<file path="src/rtl/free_index_allocator_pkg.sv">
// Shared packet-table types and helpers for the free-index allocator.
// Holds the default entry-table depth and a width-agnostic popcount.
package free_index_allocator_pkg;

    // Default depth of the packet controller's entry table.
    localparam int PKT_TABLE_ENTRIES = 8;

    // Widest bitmap popcount() accepts; narrower vectors are zero-extended.
    localparam int POPCOUNT_MAX_W = 256;

    // Number of set bits in vec.
    function automatic int unsigned popcount(input logic [POPCOUNT_MAX_W-1:0] vec);
        int unsigned n;
        n = 0;
        for (int i = 0; i < POPCOUNT_MAX_W; i++) begin
            n += 32'(vec[i]);
        end
        return n;
    endfunction

endpackage

</file>
<file path="src/rtl/free_index_allocator_next_free_index_comb.sv">
// next_free_index_comb: combinational highest-set-bit picker over a
// free-slot bitmap. found is the OR of the bitmap; index is 0 when empty.
module next_free_index_comb #(
    parameter  int NUM_ENTRIES = 8,
    localparam int IDX_W       = $clog2(NUM_ENTRIES)
) (
    input  logic [NUM_ENTRIES-1:0] bitmap,
    output logic                   found,
    output logic [IDX_W-1:0]       index
);

    // Scan upward so the highest set bit is the last one written.
    // NOTE: every output gets a default first so no latch is inferred.
    always_comb begin
        found = 1'b0;
        index = '0;
        for (int i = 0; i < NUM_ENTRIES; i++) begin
            if (bitmap[i]) begin
                found = 1'b1;
                index = IDX_W'(i);
            end
        end
    end

endmodule

</file>
<file path="src/rtl/free_index_allocator.sv">
// free_index_allocator: owns the free-slot bitmap of the packet entry table.
// Offers the highest free index over valid/ready, accepts NUM_FREE_PORTS
// returns per cycle and reports a registered free count.
// Optional: define FREE_INDEX_ALLOCATOR_DOUBLE_FREE_CHECK_EN to add the
// sticky double_free_err flag.
module free_index_allocator
    import free_index_allocator_pkg::*;
#(
    parameter  int NUM_ENTRIES    = PKT_TABLE_ENTRIES,
    parameter  int NUM_FREE_PORTS = 2,
    localparam int IDX_W          = $clog2(NUM_ENTRIES),
    localparam int CNT_W          = $clog2(NUM_ENTRIES + 1)
) (
    input  logic                              clk,
    input  logic                              rst,
    output logic                              alloc_valid,
    input  logic                              alloc_ready,
    output logic [IDX_W-1:0]                  alloc_index,
    input  logic [NUM_FREE_PORTS-1:0]         free_valid,
    input  logic [NUM_FREE_PORTS*IDX_W-1:0]   free_index,
    output logic [CNT_W-1:0]                  free_count,
`ifdef FREE_INDEX_ALLOCATOR_DOUBLE_FREE_CHECK_EN
    output logic                              double_free_err,
`endif
    output logic                              all_free
);

    typedef logic [IDX_W-1:0] alloc_idx_t;

    logic [NUM_ENTRIES-1:0]    free_bitmap;
    logic [NUM_ENTRIES-1:0]    bitmap_next;
    logic [POPCOUNT_MAX_W-1:0] bitmap_next_ext;
    alloc_idx_t                pick_index;
    logic                      pick_found;

    next_free_index_comb #(
        .NUM_ENTRIES (NUM_ENTRIES)
    ) u_pick (
        .bitmap (free_bitmap),
        .found  (pick_found),
        .index  (pick_index)
    );

    assign alloc_valid = pick_found;
    assign alloc_index = pick_index;
    assign all_free    = (free_count == CNT_W'(NUM_ENTRIES));

    // Next bitmap: clear the granted bit, then apply returns so a free of
    // the index being granted this cycle leaves it set.
    always_comb begin
        bitmap_next = free_bitmap;
        if (alloc_valid && alloc_ready) begin
            bitmap_next[alloc_index] = 1'b0;
        end
        for (int p = 0; p < NUM_FREE_PORTS; p++) begin
            if (free_valid[p] && (int'(free_index[p*IDX_W +: IDX_W]) < NUM_ENTRIES)) begin
                bitmap_next[free_index[p*IDX_W +: IDX_W]] = 1'b1;
            end
        end
        bitmap_next_ext                  = '0;
        bitmap_next_ext[NUM_ENTRIES-1:0] = bitmap_next;
    end

    // Register the bitmap and its popcount; reset marks every entry free.
    // NOTE: state registers use non-blocking assignments only.
    always_ff @(posedge clk or posedge rst) begin
        if (rst) begin
            free_bitmap <= '1;
            free_count  <= CNT_W'(NUM_ENTRIES);
        end else begin
            free_bitmap <= bitmap_next;
            free_count  <= CNT_W'(popcount(bitmap_next_ext));
        end
    end

`ifdef FREE_INDEX_ALLOCATOR_DOUBLE_FREE_CHECK_EN
    logic double_free_hit;

    // Flag a return of an already-free entry, or two ports returning the
    // same entry in one cycle; judged against the pre-edge bitmap.
    always_comb begin
        double_free_hit = 1'b0;
        for (int p = 0; p < NUM_FREE_PORTS; p++) begin
            if (free_valid[p] && (int'(free_index[p*IDX_W +: IDX_W]) < NUM_ENTRIES)) begin
                if (free_bitmap[free_index[p*IDX_W +: IDX_W]]) begin
                    double_free_hit = 1'b1;
                end
                for (int q = 0; q < p; q++) begin
                    if (free_valid[q] &&
                        (free_index[q*IDX_W +: IDX_W] == free_index[p*IDX_W +: IDX_W])) begin
                        double_free_hit = 1'b1;
                    end
                end
            end
        end
    end

    // Sticky error flag, cleared only by reset.
    always_ff @(posedge clk or posedge rst) begin
        if (rst) begin
            double_free_err <= 1'b0;
        end else if (double_free_hit) begin
            double_free_err <= 1'b1;
        end
    end
`endif

endmodule

</file>
<file path="config.mk">
export PLATFORM = ihp-sg13g2
export DESIGN_NAME = free_index_allocator
export DESIGN_NICKNAME = d
export VERILOG_FILES = /design/src/rtl/free_index_allocator_pkg.sv /design/src/rtl/free_index_allocator_next_free_index_comb.sv /design/src/rtl/free_index_allocator.sv
export SDC_FILE = /design/constraint.sdc
export NUM_CORES = 1
export LEC_CHECK = 0
export BUFFER_PORTS_ARGS = -buffer_cell sg13g2_buf_2
export CAP_MARGIN = 20
export CORE_AREA = 20 20 83 86
export CTS_CLUSTER_DIAMETER = 200
export CTS_CLUSTER_SIZE = 8
export DETAILED_ROUTE_END_ITERATION = 6
export DIE_AREA = 0 0 103 106
export GPL_TIMING_DRIVEN = 1
export PLACE_DENSITY = 0.66
export SYNTH_ARGS = -nofsm -noshare
export SYNTH_HDL_FRONTEND = slang
export SYNTH_SLANG_ARGS = --single-unit
</file>
<file path="constraint.sdc">
create_clock -name clk -period 6 [get_ports clk]
set_clock_uncertainty 0.05 [all_clocks]
set_input_delay 0.9 -clock clk [delete_from_list [all_inputs] [get_ports clk]]
set_output_delay 0.9 -clock clk [all_outputs]
set_load 0.01 [all_outputs]
</file>
<file path="ihp-sg13g2_excerpts/config.mk">
# From ihp-sg13g2/config.mk (excerpt)
# The design's config.mk overrides what is set with ?=.
export DONT_USE_CELLS += \
sg13g2_lgcp_1 \
sg13g2_sighold \
sg13g2_slgcp_1 \
sg13g2_dfrbp_2
export CORE_MARGIN ?= 17.5
export PLACE_DENSITY ?= 0.65
export MIN_ROUTING_LAYER    ?= Metal2
export MAX_ROUTING_LAYER    ?= Metal5
</file>
<file path="ihp-sg13g2_excerpts/tech.lef">
# From ihp-sg13g2/lef/sg13g2_tech.lef (excerpt)
LAYER Metal1
  TYPE ROUTING ;
  DIRECTION HORIZONTAL ;
  PITCH 0.42 ;
  WIDTH 0.16 ;
END Metal1
LAYER Metal2
  TYPE ROUTING ;
  DIRECTION VERTICAL ;
  PITCH 0.48 ;
  WIDTH 0.20 ;
END Metal2
LAYER Metal3
  TYPE ROUTING ;
  DIRECTION HORIZONTAL ;
  PITCH 0.42 ;
  WIDTH 0.20 ;
END Metal3
LAYER Metal4
  TYPE ROUTING ;
  DIRECTION VERTICAL ;
  PITCH 0.48 ;
  WIDTH 0.20 ;
END Metal4
LAYER Metal5
  TYPE ROUTING ;
  DIRECTION HORIZONTAL ;
  PITCH 0.42 ;
  WIDTH 0.20 ;
END Metal5
# From ihp-sg13g2/lef/sg13g2_stdcell.lef (excerpt)
SITE CoreSite
  CLASS CORE ;
  SIZE 0.48 BY 3.78 ;
END CoreSite
</file>
<file path="ihp-sg13g2_excerpts/setRC.tcl">
# From ihp-sg13g2/setRC.tcl (excerpt)
# kohm/um and pF/um, for estimates until the routed wires are extracted.
set_layer_rc -layer Metal2 -resistance 2.53519E-03 -capacitance 1.69121E-04
set_layer_rc -layer Metal3 -resistance 1.54329E-03 -capacitance 1.82832E-04
set_layer_rc -layer Metal4 -resistance 6.31424E-04 -capacitance 1.66454E-04
set_layer_rc -layer Metal5 -resistance 6.84051E-04 -capacitance 8.57431E-05
set_wire_rc -signal -resistance 2.07259E-03 -capacitance 1.73072E-04
set_wire_rc -clock -resistance 2.48603E-03 -capacitance 1.44812E-04
</file>
<file path="ihp-sg13g2_excerpts/cells.lib">
/* Excerpt of the cell library that the flow read, with its values unchanged. It holds, for a
   selection of cell families, the type with the most total area after synthesis (run 1). Some cells
   of the worst setup path after layout (run 1) are included. Delay tables are given for some arcs
   of that path. Where several tables fit an arc's edges, the slowest sets its delay; tables that
   set no delay on this path are left out. Further tables are examples, with their first few index
   points only. Everything else is left out. */
/* ihp-sg13g2/lib/sg13g2_stdcell_typ_1p20V_25C.lib */
library (sg13g2_stdcell_typ_1p20V_25C) {
  delay_model : table_lookup;
  capacitive_load_unit (1,pf);
  leakage_power_unit : "1pW";
  time_unit : "1ns";
  voltage_unit : "1V";
  nom_temperature : 25;
  nom_voltage : 1.2;
  operating_conditions (sg13g2_stdcell_typ_1p20V_25C) {
    process : 1;
    temperature : 25;
    voltage : 1.2;
  }
  power_lut_template (POWER_7x7ds1) {
    variable_1 : input_transition_time;
    variable_2 : total_output_net_capacitance;
  }
  lu_table_template (TIMING_DELAY_7x7ds1) {
    variable_1 : input_net_transition;
    variable_2 : total_output_net_capacitance;
  }
  power_lut_template (passive_POWER_7x1ds1) {
    variable_1 : input_transition_time;
  }
  cell (sg13g2_a221oi_1) {
    area : 14.5152;
    cell_leakage_power : 157.856;
    pin (Y) {
      direction : "output";
      function : "!((A1*A2)+(B1*B2)+C1)";
      max_capacitance : 0.3;
      timing () {
        related_pin : "C1";
        timing_sense : negative_unate;
        timing_type : combinational;
        when : "(!A1 * !A2 * B1 * !B2)";
        cell_rise (TIMING_DELAY_7x7ds1) {
          index_1 ("0.0186, 0.0966, 0.174, 0.3294, 0.6408, 1.263, 2.5074");
          index_2 ("0.001, 0.0234, 0.039, 0.0648, 0.108, 0.18, 0.3");
          values ( \
            "0.0608354, 0.227885, 0.341697, 0.529318, 0.843513, 1.36626, 2.23792", \
            "0.0892334, 0.26018, 0.37449, 0.563122, 0.87719, 1.40026, 2.27207", \
            "0.109292, 0.292247, 0.406441, 0.594483, 0.909389, 1.43285, 2.30499", \
            "0.137198, 0.353747, 0.473468, 0.66322, 0.977477, 1.50082, 2.3732", \
            "0.175883, 0.451569, 0.591102, 0.796462, 1.11776, 1.64131, 2.51338", \
            "0.228116, 0.588272, 0.763505, 1.01112, 1.37087, 1.91693, 2.78838", \
            "0.29925, 0.771963, 1.00366, 1.3207, 1.76815, 2.39893, 3.33436" \
          );
        }
      }
      internal_power () {
        related_pin : "C1";
        rise_power (POWER_7x7ds1) {
          index_1 ("0.0186, 0.0966");
          index_2 ("0.001, 0.0234, 0.039");
          values ( \
            "0.00379407, 0.00411218, 0.00411324", \
            "0.0036482, 0.00386888, 0.00390409" \
          );
        }
      }
    }
    pin (A1) {
      direction : "input";
      capacitance : 0.00296655;
    }
    pin (A2) {
      direction : "input";
      capacitance : 0.00300247;
    }
    pin (B1) {
      direction : "input";
      capacitance : 0.00292453;
    }
    pin (B2) {
      direction : "input";
      capacitance : 0.00302059;
    }
    pin (C1) {
      direction : "input";
      capacitance : 0.0028559;
    }
  }
  cell (sg13g2_and2_1) {
    area : 9.072;
    pin (X) {
      direction : "output";
      function : "(A*B)";
      max_capacitance : 0.3;
      timing () {
        related_pin : "B";
        timing_sense : positive_unate;
        timing_type : combinational;
        cell_fall (TIMING_DELAY_7x7ds1) {
          index_1 ("0.0186, 0.0966, 0.174, 0.3294, 0.6408, 1.263, 2.5074");
          index_2 ("0.001, 0.0234, 0.039, 0.0648, 0.108, 0.18, 0.3");
          values ( \
            "0.0614448, 0.117965, 0.153018, 0.210706, 0.306659, 0.466508, 0.732921", \
            "0.0973659, 0.155017, 0.190214, 0.247848, 0.344, 0.503835, 0.770086", \
            "0.120862, 0.179861, 0.215178, 0.272913, 0.36892, 0.528953, 0.795142", \
            "0.154212, 0.216689, 0.252002, 0.309939, 0.406068, 0.566132, 0.832455", \
            "0.199945, 0.269128, 0.304506, 0.362277, 0.458214, 0.618285, 0.88465", \
            "0.256306, 0.336777, 0.373573, 0.431159, 0.526749, 0.68673, 0.952606", \
            "0.325908, 0.424188, 0.463893, 0.524454, 0.62005, 0.77953, 1.04597" \
          );
        }
      }
    }
    pin (A) {
      direction : "input";
      capacitance : 0.00254256;
    }
    pin (B) {
      direction : "input";
      capacitance : 0.00253612;
    }
  }
  cell (sg13g2_dfrbpq_1) {
    area : 48.9888;
    cell_leakage_power : 510.516;
    pin (Q) {
      direction : "output";
      function : "IQ";
      max_capacitance : 0.3;
    }
    pin (CLK) {
      direction : "input";
      capacitance : 0.00276968;
      internal_power () {
        rise_power (passive_POWER_7x1ds1) {
          index_1 ("0.0186, 0.0966");
          values ( \
            "0.0110468, 0.0106605" \
          );
        }
      }
    }
    pin (D) {
      direction : "input";
      capacitance : 0.00141962;
    }
    pin (RESET_B) {
      direction : "input";
      capacitance : 0.00508666;
    }
    ff (IQ,IQN) {
      clear : "RESET_B'";
      clocked_on : "CLK";
      next_state : "D";
    }
  }
  cell (sg13g2_inv_1) {
    area : 5.4432;
    cell_leakage_power : 63.0032;
    pin (Y) {
      direction : "output";
      function : "!(A)";
      max_capacitance : 0.3;
    }
    pin (A) {
      direction : "input";
      capacitance : 0.00286745;
    }
  }
  cell (sg13g2_mux2_2) {
    area : 19.9584;
    pin (X) {
      direction : "output";
      function : "(!S*A0)+(S*A1)";
      max_capacitance : 0.6;
      timing () {
        related_pin : "S";
        timing_sense : negative_unate;
        timing_type : combinational;
        when : "(A0 * !A1)";
        cell_fall (TIMING_DELAY_7x7ds1) {
          index_1 ("0.0186, 0.0966, 0.174, 0.3294, 0.6408, 1.263, 2.5074");
          index_2 ("0.001, 0.0468, 0.078, 0.1296, 0.216, 0.36, 0.6");
          values ( \
            "0.15996, 0.238554, 0.27659, 0.335951, 0.43254, 0.592519, 0.858846", \
            "0.193317, 0.272163, 0.310003, 0.369416, 0.466192, 0.626262, 0.892759", \
            "0.214624, 0.293276, 0.331283, 0.390525, 0.48729, 0.647503, 0.913652", \
            "0.245266, 0.323874, 0.36169, 0.42102, 0.517797, 0.677954, 0.944068", \
            "0.28999, 0.36845, 0.406695, 0.465923, 0.56268, 0.722743, 0.98889", \
            "0.352524, 0.431608, 0.469421, 0.528779, 0.62552, 0.785975, 1.05203", \
            "0.437078, 0.517357, 0.555379, 0.61486, 0.71183, 0.872073, 1.13843" \
          );
        }
      }
    }
    pin (A0) {
      direction : "input";
      capacitance : 0.00277208;
    }
    pin (A1) {
      direction : "input";
      capacitance : 0.00287527;
    }
    pin (S) {
      direction : "input";
      capacitance : 0.00504218;
    }
  }
  cell (sg13g2_o21ai_1) {
    area : 9.072;
    cell_leakage_power : 126.64;
    pin (Y) {
      direction : "output";
      function : "!((A1+A2)*B1)";
      max_capacitance : 0.3;
    }
    pin (A1) {
      direction : "input";
      capacitance : 0.00337155;
    }
    pin (A2) {
      direction : "input";
      capacitance : 0.0033406;
    }
    pin (B1) {
      direction : "input";
      capacitance : 0.00320963;
    }
  }
  cell (sg13g2_xnor2_1) {
    area : 14.5152;
    cell_leakage_power : 194.767;
    pin (Y) {
      direction : "output";
      function : "!(A^B)";
      max_capacitance : 0.3;
    }
    pin (A) {
      direction : "input";
      capacitance : 0.00562179;
    }
    pin (B) {
      direction : "input";
      capacitance : 0.00508831;
    }
  }
}
</file>
=== The excerpt's cells in the synthesized netlist (run 1) ===
{| class="wikitable"
|+ Instances and area
! cell !! count !! area (µm²)
|-
| dfrbpq_1 || 12 || 587.9
|-
| a221oi_1 || 8 || 116.1
|-
| o21ai_1 || 9 || 81.6
|-
| xnor2_1 || 5 || 72.6
|-
| inv_1 || 13 || 70.8
|-
| and2_1 || 4 || 36.3
|-
| mux2_2 || 1 || 20.0
|-
| other types (17) || 63 || 596.9
|-
| total || 115 || 1582.1
|}

=== Worst setup path after layout (run 1), arc by arc ===
Loads are pin plus wire capacitance. Wire resistance can move a delay away from a plain table lookup.

* Path type: input to register
* Arrival at the input port: 0.9000 ns

{| class="wikitable"
|+ Arc by arc
! cell !! arc !! edges !! input wire delay (ns) !! input slew (ns) !! output load (pF) !! arc delay (ns)
|-
| buf_2 || A->X || rise->rise || 0.0000 || 0.0001 || 0.0142 || 0.0673
|-
| and3_2 || C->X || rise->rise || 0.0002 || 0.0387 || 0.0119 || 0.1540
|-
| and3_2 || C->X || rise->rise || 0.0000 || 0.0510 || 0.0164 || 0.1674
|-
| a21oi_2 || A2->Y || rise->fall || 0.0002 || 0.0592 || 0.0050 || 0.0641
|-
| a221oi_1 || C1->Y || fall->rise || 0.0000 || 0.0383 || 0.0138 || 0.1643
|-
| xnor2_1 || A->Y || rise->rise || 0.0001 || 0.2314 || 0.0372 || 0.3466
|-
| xnor2_1 || A->Y || rise->rise || 0.0006 || 0.3349 || 0.0343 || 0.3643
|-
| mux2_2 || S->X || rise->fall || 0.0004 || 0.3238 || 0.0137 || 0.2660
|-
| and2_1 || B->X || fall->fall || 0.0001 || 0.0514 || 0.0063 || 0.0901
|-
| a221oi_1 || A2->Y || fall->rise || 0.0000 || 0.0307 || 0.0028 || 0.1392
|}

* Arrival: 2.7248 ns
* Data required time: 5.9742 ns
* Path slack: 3.2494 ns

==> qor.txt, run 1 <==
Total CTS buffers: 3
CTS root buf: buf_2
Port buffer count: 19
Max Cap Viol: 0
Skew-Pair Late Insertion Delay: 160 ps
Worst hold slack: 308 ps
Leak: 131 nW
Sequential area share after synthesis: 0.372
Crit path capture type: flip-flop
Prevailing post-synth register cell: dfrbpq_1
Area grow syn2layout: 11.7%
Die span in x: 103 um
Yosys cell types: 24
Count leader, synth: inv_1
CP max-delay cell: xnor2_1
Clock buffer depth: 2
Final Hold Viols: 0
Max-slew violations: 0
Worst VDD drop: 1060 uV
CTS sink cnt: 12
Cts hold-fix bufs: 0
Tot Pwr: 0.316 mW
Share of cells above drive strength 1: 0.215
Initial core utilization: 0.419
Power Dens Cells: 179 nW/um^2
Post-Syn Area: 1580 um^2
Synth warn: 1
Worst Max-Slew Pin Slew: 479 ps
# IOs: 20
Max-slew headroom: 0.809
Row count: 16
# Post-CTS Setup Buffers: 0
Via count of the first global-routing pass: 845
Period utilisation layout: 0.458
Syn_nets: 126
Post-CTS resize count: 0
Routed length per placed instance: 23.2 um
# H-tree levels: 1
Critical path class: in -> reg
CP required: 5970 ps
HP Class: reg -> reg
Synth top cells by count: 13 x inv_1, 12 x dfrbpq_1, 9 x o21ai_1
Vias: 871
Fin worst setup slack: 3250 ps
CTS clock-pin slew for the worst setup and hold paths: 60 ps
N_taps: 0
CP Launch Type: primary input
DR vias/cell: 6.45
Syn_area_per_cell: 13.8 um^2
Chip height: 106 um
DP HPWL: 2.56 mm
First-pass DRT Iterations: 6
Setup_tns: 0 ps
Family with the most delay on the worst path: XOR/XNOR gates
CP Buf/Inv Count: 1
RSZ-0062 raised after global routing: false
First-pass GRT wire length: 5.16 mm
Max Freq: 0.364 GHz
DR DRC count: 0
Pins over their fanout limit: 0
Dpl ws: 3110 ps
Initial antenna violation count: 0
Die ar.: 10,900 um^2
CP peak stage delay: 360 ps
Post-synth top area cell: dfrbpq_1
Synth Instances: 115
CTS tree: done
GRT Util Overall: 0.0422
GPL Wtd Cong: 0.453
Core area: 3770 um^2
Peak fanout along the critical path: 8
Setup-failing EPs final: 0
Diode count: 0
Status: complete, no violations
#FFs+latches synth: 12
Worst endpoint data arrival time: 2720 ps
ANT nets after route: 0
Grt total ovfl: 0
Min Tclk post-route: 2750 ps
CP Cell Sequence: buf_2, and3_2, and3_2, a21oi_2, a221oi_1, xnor2_1, xnor2_1, mux2_2, and2_1, a221oi_1
Largest net degree at the start of global routing: 9
Area contributors post-synth: dfrbpq_1 37%, a221oi_1 7.3%, o21ai_1 5.2%
Final #Nets: 148
Top cell type's share of synthesized area: 0.372
Final WL: 3.13 mm
Initial drt markers: 91
## tightest hold or removal path, stage by stage (launching register included)
cell	delay, ps
dfrbpq_1	210
a21oi_2	50
a221oi_1	60
## layout by cell type (no fill, tap or decap)
| cell type | synthesis | layout |
|---|---|---|
| buf_2 | 0 | 22 |
| inv_1 | 13 | 13 |
| dfrbpq_1 | 12 | 12 |
| o21ai_1 | 9 | 9 |
| a221oi_1 | 8 | 8 |
| a21oi_1 | 8 | 8 |
| nor2b_1 | 7 | 7 |
| nand3_1 | 7 | 7 |
| nand2_1 | 7 | 7 |
| nor2_1 | 6 | 6 |
| xnor2_1 | 5 | 5 |
| nor3_1 | 5 | 5 |
| and2_1 | 4 | 4 |
| nor4_1 | 4 | 4 |
| xor2_1 | 3 | 3 |
| and3_2 | 2 | 2 |
| and2_2 | 2 | 2 |
| a22oi_1 | 2 | 2 |
| a21o_1 | 2 | 2 |
| nand2b_1 | 2 | 2 |
| a21oi_2 | 1 | 1 |
| nand4_1 | 1 | 1 |
| or2_2 | 1 | 1 |
| mux2_2 | 1 | 1 |
| buf_1 | 3 | 1 |
## routing by layer
metal	routed length, um	GRT usage
Metal5	10	0
Metal3	1110	0.0520
Metal4	120	0.00184
Metal2	1900	0.127
## final timing paths
kind | startpoint | to | slack (ps) | cells past startpoint
setup / recovery | alloc_ready | free_count[2] | 3250 | 10
hold / removal | free_bitmap[1] | free_bitmap[1] | 310 | 2
setup reg to reg | free_bitmap[7] | free_count[2] | 3770 | 9
hold reg to reg | free_bitmap[1] | free_bitmap[1] | 310 | 2
max in group asynchronous | rst | free_bitmap[5] | 4650 | 3
min in group asynchronous | rst | free_bitmap[0] | 970 | 2
## sequential cells by signal, indices dropped and copies added, names as in the netlist
| signal | cells |
|---|---|
| free_count | 4 |
| free_bitmap | 8 |
## report_power, final
part           total [mW]  switching [mW]  internal (mW)
clock network      0.0243          0.0143        0.00997
logic               0.140          0.0779         0.0620
registers           0.152          0.0126          0.139
## layout make-up
cell class / instances / area, um^2
repair buffers: 20 / 180
multi-input cells: 87 / 902
flip-flops and latches: 12 / 588
clock buffers: 3 / 27.2
inverters: 13 / 70.8
fillers: 237 / 2010
## stage by stage
stage | util | cells | instance area (um^2)
3_3_place_gp | 0.461 | 132 | 1740
2_1_floorplan | - | 115 | 1580
5_1_grt | 0.468 | 135 | 1770
3_5_place_dp | 0.461 | 132 | 1740
4_1_cts | 0.468 | 135 | 1770
6_report | 0.468 | 135 | 1770
## kinds of logic (layout without fill, tap and decap cells)
kind of cell / after synthesis / in the layout / synth area share
AO/OA/AOI/OAI: 30 / 30 / 0.210
XOR/XNOR: 8 / 8 / 0.0734
AND/OR/NAND/NOR: 48 / 48 / 0.274
multiplexers: 1 / 1 / 0.0126
buffers and inverters: 16 / 36 / 0.0585
flip-flops: 12 / 12 / 0.372
(Power assumes the default switching activity.)
==> run 2, diff against run 1 <==
==> constraint.sdc (replaced) <==
create_clock -name clk -period 2.6 [get_ports clk]
set_clock_uncertainty 0.05 [all_clocks]
set_input_delay 0.39 -clock clk [delete_from_list [all_inputs] [get_ports clk]]
set_output_delay 0.39 -clock clk [all_outputs]
set_load 0.01 [all_outputs]
==> run 2 against run 1 <==
Effect of this change: final cell count stayed put; global-route usage is 0.26 points higher; routed wire length is 2.4% higher; hold slack better by 5.3 ps; largest cell class unchanged; core utilization stayed put; via count is 2.3% higher; combinational power is 130% higher; highest routed layer is now Metal4; critical endpoint unchanged; critical path type unchanged.
==> qor.txt, run 2 (synthesis results as in run 1) <==
Metal2 Use GR: 0.136 (+0.00874)
Setup_tns: 0 ps (unchanged)
DR DRC count: 0 (unchanged)
Period utilisation layout: 0.845
Metal3 wire len: 1.18 mm (+6.2%)
Core area: 3770 um^2 (unchanged)
Grt total ovfl: 0 (unchanged)
DR vias/cell: 6.60 (+2.3%)
Max Cap Viol: 0 (unchanged)
Worst Max-Slew Pin Slew: 506 ps (+27.2 ps)
CP max-delay cell: xnor2_1
GRT Metal4 Usage: 0 (-0.00184)
WL Metal4: 144 um (+20%)
Dpl ws: 239 ps (-2870 ps)
GPL Wtd Cong: 0.455 (+0.51%)
RSZ-0062 raised after global routing: false
Total CTS buffers: 3 (unchanged)
Clock buffer depth: 2 (unchanged)
CP peak stage delay: 350 ps (about the same)
Tot Pwr: 0.730 mW (+130%)
Initial drt markers: 79 (-13%)
# IOs: 20 (unchanged)
Pins over their fanout limit: 0 (unchanged)
Post-CTS resize count: 0 (unchanged)
Commonest non-fill, non-tap cell in the layout: buf_2
CTS root buf: buf_2
Row count: 16 (unchanged)
Max Freq: 0.455 GHz
Crit path capture type: flip-flop
Final #Nets: 148 (unchanged)
R2R depth: 9 (unchanged)
Max-slew headroom: 0.798 (-0.0109)
Internal reg-to-reg setup slack: 410 ps (-3360 ps)
Port buffer count: 19 (unchanged)
HP Class: reg -> reg
Final WL: 3.21 mm (+2.4%)
Worst reg2reg startpoint: free_bitmap[7]
GRT Util Overall: 0.0448 (+0.00260)
HP Start: free_bitmap[1]
Most crowded layer after global routing: Metal2
Most flops, register: free_bitmap
Status: complete, no violations
Most frequent cells in the layout: 22 x buf_2, 13 x inv_1, 12 x dfrbpq_1
N_taps: 0 (unchanged)
Max-slew violations: 0 (unchanged)
Largest net degree at the start of global routing: 9 (unchanged)
CP Cell Sequence: buf_2, and3_2, and3_2, a21oi_2, a221oi_1, xnor2_1, xnor2_1, mux2_2, and2_1, a221oi_1
First-pass GRT wire length: 5.46 mm (+5.7%)
FILL cells: 235 (-0.84%)
Area post-placement: 1740 um^2 (unchanged)
Final Hold Viols: 0 (unchanged)
Area grow syn2layout: 11.7% (unchanged)
DP HPWL: 2.68 mm (+4.4%)
CP Launch Type: primary input
Largest regs: free_bitmap: 8 flops, free_count: 4 flops
CP required: 2570 ps (-3400 ps)
Fin worst setup slack: 402 ps (-2850 ps)
Worst endpoint data arrival time: 2170 ps (-550 ps)
Initial core utilization: 0.419 (unchanged)
FF/Latch Area: 588 um^2 (unchanged)
Metal2 wire length: 1.89 mm (-0.47%)
Peak fanout along the critical path: 8 (unchanged)
WHS Endpoint: free_bitmap[1]
CTS sink cnt: 12 (unchanged)
# Post-CTS Setup Buffers: 0 (unchanged)
Cts hold-fix bufs: 0 (unchanged)
# H-tree levels: 1 (unchanged)
Worst r2r dst: free_count[2]
Vias: 891 (+2.3%)
Via count of the first global-routing pass: 883 (+4.5%)
Chip height: 106 um (unchanged)
Max reg flops: 8 (unchanged)
Skew-Pair Late Insertion Delay: 160 ps (about the same)
Design area: 1770 um^2 (unchanged)
CTS clock-pin slew for the worst setup and hold paths: 60 ps (about the same)
Setup-failing EPs final: 0 (unchanged)
Share of cells above drive strength 1: 0.215 (unchanged)
Die span in x: 103 um (unchanged)
Power Dens Cells: 413 nW/um^2 (+130%)
Leak: 132 nW (+0.90%)
CTS tree: done
Hold Crit Depth: 2 (unchanged)
Worst VDD drop: 4070 uV (+280%)
GR Layer Usage Metal3: 0.0560 (+0.00395)
Diode count: 0 (unchanged)
Die ar.: 10,900 um^2 (unchanged)
Critical path class: in -> reg
Routed length per placed instance: 23.8 um (+2.4%)
Initial antenna violation count: 0 (unchanged)
ANT nets after route: 0 (unchanged)
First-pass DRT Iterations: 4 (-2)
Multi-input logic area: 902 um^2 (unchanged)
Min Tclk post-route: 2200 ps
## run 2: worst max-delay path by stage
stage                    from            end  slack [ps]  cells after the start
2_1_floorplan     alloc_ready  free_count[2]         520                      9
3_3_place_gp    free_valid[0]  free_count[2]         300                     10
3_5_place_dp      alloc_ready  free_count[2]         240                     10
4_1_cts           alloc_ready  free_count[2]         420                     10
5_1_grt        free_bitmap[7]  free_count[2]         250                      9
6_report          alloc_ready  free_count[2]         400                     10
## run 2: stage by stage
step                utilization  instances  hold WS, ps
detailed placement        0.461        132          290
floorplan                     -        115          253
global placement          0.461        132          277
global route              0.468        135          349
CTS                       0.468        135          311
finish                    0.468        135          313
## run 2: metal layers
| metal | part of all wire | vias up |
|---|---|---|
| Metal1 | - | 457 |
| Metal2 | 0.59 | 394 |
| Metal3 | 0.37 | 40 |
| Metal4 | 0.045 | 0 |
| Metal5 | 0 | - |
## run 2: critical path: cells and delay by family
family / cells / cell delay, ps
AOI/OAI and AO/OA: 3 / 360
xor gates and xnor gates: 2 / 670
buffers and inverters: 1 / 70
muxes: 1 / 270
and+or+nand+nor: 3 / 420
## run 2: power breakdown
part	total, mW	internal [mW]	switching (mW)
sequential	0.351	0.321	0.0299
combinational	0.322	0.143	0.179
clock	0.0565	0.0230	0.0334
## run 2: final cells by class
cell class | count | area share
Clock buffer | 3 | 0.0154
Inverter | 13 | 0.0400
Multi-Input combinational cell | 87 | 0.510
Sequential cell | 12 | 0.333
Timing Repair Buffer | 20 | 0.102
==> run 3, diff against run 2 <==
--- a/config.mk
+++ b/config.mk
@@ -13,7 +13,7 @@
 export DETAILED_ROUTE_END_ITERATION = 6
 export DIE_AREA = 0 0 103 106
 export GPL_TIMING_DRIVEN = 1
-export PLACE_DENSITY = 0.66
+export PLACE_DENSITY = 0.68
 export SYNTH_ARGS = -nofsm -noshare
 export SYNTH_HDL_FRONTEND = slang
 export SYNTH_SLANG_ARGS = --single-unit
==> constraint.sdc (replaced) <==
create_clock -name clk -period 1.91 [get_ports clk]
set_clock_uncertainty 0.05 [all_clocks]
set_input_delay 0.2865 -clock clk [delete_from_list [all_inputs] [get_ports clk]]
set_output_delay 0.2865 -clock clk [all_outputs]
set_load 0.01 [all_outputs]
==> run 3 against run 2 <==
Effect of this change: routed wire length is 0.19% higher; via count is 1.0% higher; die area stayed put; clock power is 40% higher; critical path depth stayed put; sequential share of layout area is 1.4 points lower; power is 41% higher; register-to-register slack worse by 230 ps; final area is 5.1% higher; first-iteration DRC count is 16% lower; count of clock-buffer cells in the layout stayed put; global-route usage is 0.29 points lower; critical path type is now reg -> reg; highest routed layer unchanged.
==> qor.txt, run 3 (synthesis results as in run 1) <==
Area grow syn2layout: 17.4%
Critical path class: reg -> reg
First-pass GRT wire length: 5.13 mm (-6.1%)
CP Launch Type: flip-flop
CP required: 1890 ps (-680 ps)
Worst Max-Slew Pin Slew: 366 ps (-140 ps)
Routed length per placed instance: 22.0 um (-7.4%)
Max-slew violations: 0 (unchanged)
Internal: 0.690 mW (+42%)
DP HPWL: 2.67 mm (-0.15%)
CTS tree: done
Seq pwr share: 0.460 (-0.021)
Final #Nets: 159 (+7.4%)
Row count: 16 (unchanged)
Post-route insts no fill: 146 (+8.1%)
Most frequent cells in the layout: 26 x buf_2, 13 x inv_1, 10 x dfrbpq_1
Share of cells above drive strength 1: 0.240 (+0.0249)
Max-slew headroom: 0.854 (+0.0558)
Worst VDD drop: 3650 uV (-10%)
Most flops, register: free_bitmap
Vias: 900 (+1.0%)
Initial core utilization: 0.419 (unchanged)
Fin worst setup slack: 178 ps (-225 ps)
Post-placement cell count: 139 (+5.3%)
Combinational share of power: 0.463 (+0.022)
Clock buffer depth: 2 (unchanged)
Diode count: 0 (unchanged)
Status: complete, no violations
Sw Ratio: 0.331 (-0.000869)
GRT Util Overall: 0.0419 (-0.00289)
Commonest non-fill, non-tap cell in the layout: buf_2
CTS sink cnt: 12 (unchanged)
Final Hold Viols: 0 (unchanged)
FILL cells: 237 (+0.85%)
Setup-failing EPs final: 0 (unchanged)
Initial drt markers: 66 (-16%)
Max Cap Viol: 0 (unchanged)
Clock share of power: 0.077 (about the same)
Worst endpoint data arrival time: 1720 ps (-450 ps)
Leak: 126 nW (-5.1%)
Internal reg-to-reg setup slack: 180 ps (-230 ps)
# IOs: 20 (unchanged)
Grt total ovfl: 0 (unchanged)
Final WL: 3.21 mm (+0.19%)
Dpl ws: 19.6 ps (-220 ps)
Skew-Pair Late Insertion Delay: 160 ps (about the same)
Max Freq: 0.577 GHz
Total CTS buffers: 3 (unchanged)
N_taps: 0 (unchanged)
DR DRC count: 0 (unchanged)
Crit path capture type: flip-flop
HP Class: reg -> reg
Initial antenna violation count: 0 (unchanged)
GPL Wtd Cong: 0.476 (+4.5%)
Die ar.: 10,900 um^2 (unchanged)
Pins over their fanout limit: 0 (unchanged)
# H-tree levels: 1 (unchanged)
Via count of the first global-routing pass: 860 (-2.6%)
CTS clock-pin slew for the worst setup and hold paths: 70 ps (about the same)
Max reg flops: 8 (unchanged)
Core area: 3770 um^2 (unchanged)
P_sw: 0.342 mW (+41%)
Power Dens Cells: 555 nW/um^2 (+34%)
Peak fanout along the critical path: 7 (-1)
Period utilisation layout: 0.907
Largest net degree at the start of global routing: 9 (unchanged)
Min Tclk post-route: 1730 ps
DR vias/cell: 6.16 (-6.6%)
Largest regs: free_bitmap: 8 flops, free_count: 4 flops
First-pass DRT Iterations: 4 (unchanged)
Chip height: 106 um (unchanged)
Port buffer count: 19 (unchanged)
RSZ-0062 raised after global routing: false
Multi-input logic area: 902 um^2 (unchanged)
FF/Latch Area: 591 um^2 (+0.62%)
Die span in x: 103 um (unchanged)
CTS root buf: buf_2
ANT nets after route: 0 (unchanged)
## run 3: path summary, 6_finish.rpt
kind,start,end,cells after the start
worst max-delay path,free_bitmap[7],free_count[2],10
worst min-delay path,free_bitmap[1],free_bitmap[1],2
worst max register to register,free_bitmap[7],free_count[2],10
worst min register to register,free_bitmap[1],free_bitmap[1],2
max in group asynchronous,rst,free_count[3],3
min in group asynchronous,rst,free_bitmap[0],2
## run 3: worst max-delay path, cell delays in order, from the launching register on
cell	delay, ps
dfrbpq_2	210
and3_2	150
and3_2	150
a21oi_2	60
a221oi_1	170
xnor2_1	190
buf_2	150
a21o_1	120
a21oi_1	70
o21ai_1	160
a221oi_1	120
## run 3: cell type report
class / count / share of cell area
multi-input cells: 87 / 0.485
flip-flops and latches: 12 / 0.318
repair buffers: 31 / 0.144
inverters: 13 / 0.0381
clock buffers: 3 / 0.0146
## run 3: routing by layer
layer / vias up / wire, um / global-route usage
Metal5: - / 0 / 0
Metal4: 0 / 89 / 0.00184
Metal3: 18 / 1170 / 0.0543
Metal2: 401 / 1960 / 0.122
Metal1: 481 / - / -
## run 3: through the flow
step / utilization / instance area [um^2] / total power [mW] / TNS (ps) / hold slack (ps)
after floorplan: - / 1580 / 0.803 / -72.6 / 251
after global placement: 0.475 / 1790 / 0.926 / 0 / 274
after detailed placement: 0.475 / 1790 / 0.944 / 0 / 283
after CTS: 0.482 / 1820 / 1.02 / 0 / 302
after global routing: 0.492 / 1860 / 1.10 / 0 / 339
final: 0.492 / 1860 / 1.03 / 0 / 299
## run 3: repair_timing
item	CTS	global route
setup endpoints to repair	0	3
resized for setup	0	3
hold buffers	0	0
setup buffers	0	4
## run 3: power groups by stage
stage | combinational [mW] | clock [mW] | sequential [mW]
after floorplan | 0.327 | 0 | 0.476
after global placement | 0.446 | 0 | 0.480
after detailed placement | 0.463 | 0 | 0.481
after CTS | 0.465 | 0.0807 | 0.475
after global routing | 0.529 | 0.0896 | 0.479
final | 0.478 | 0.0792 | 0.474
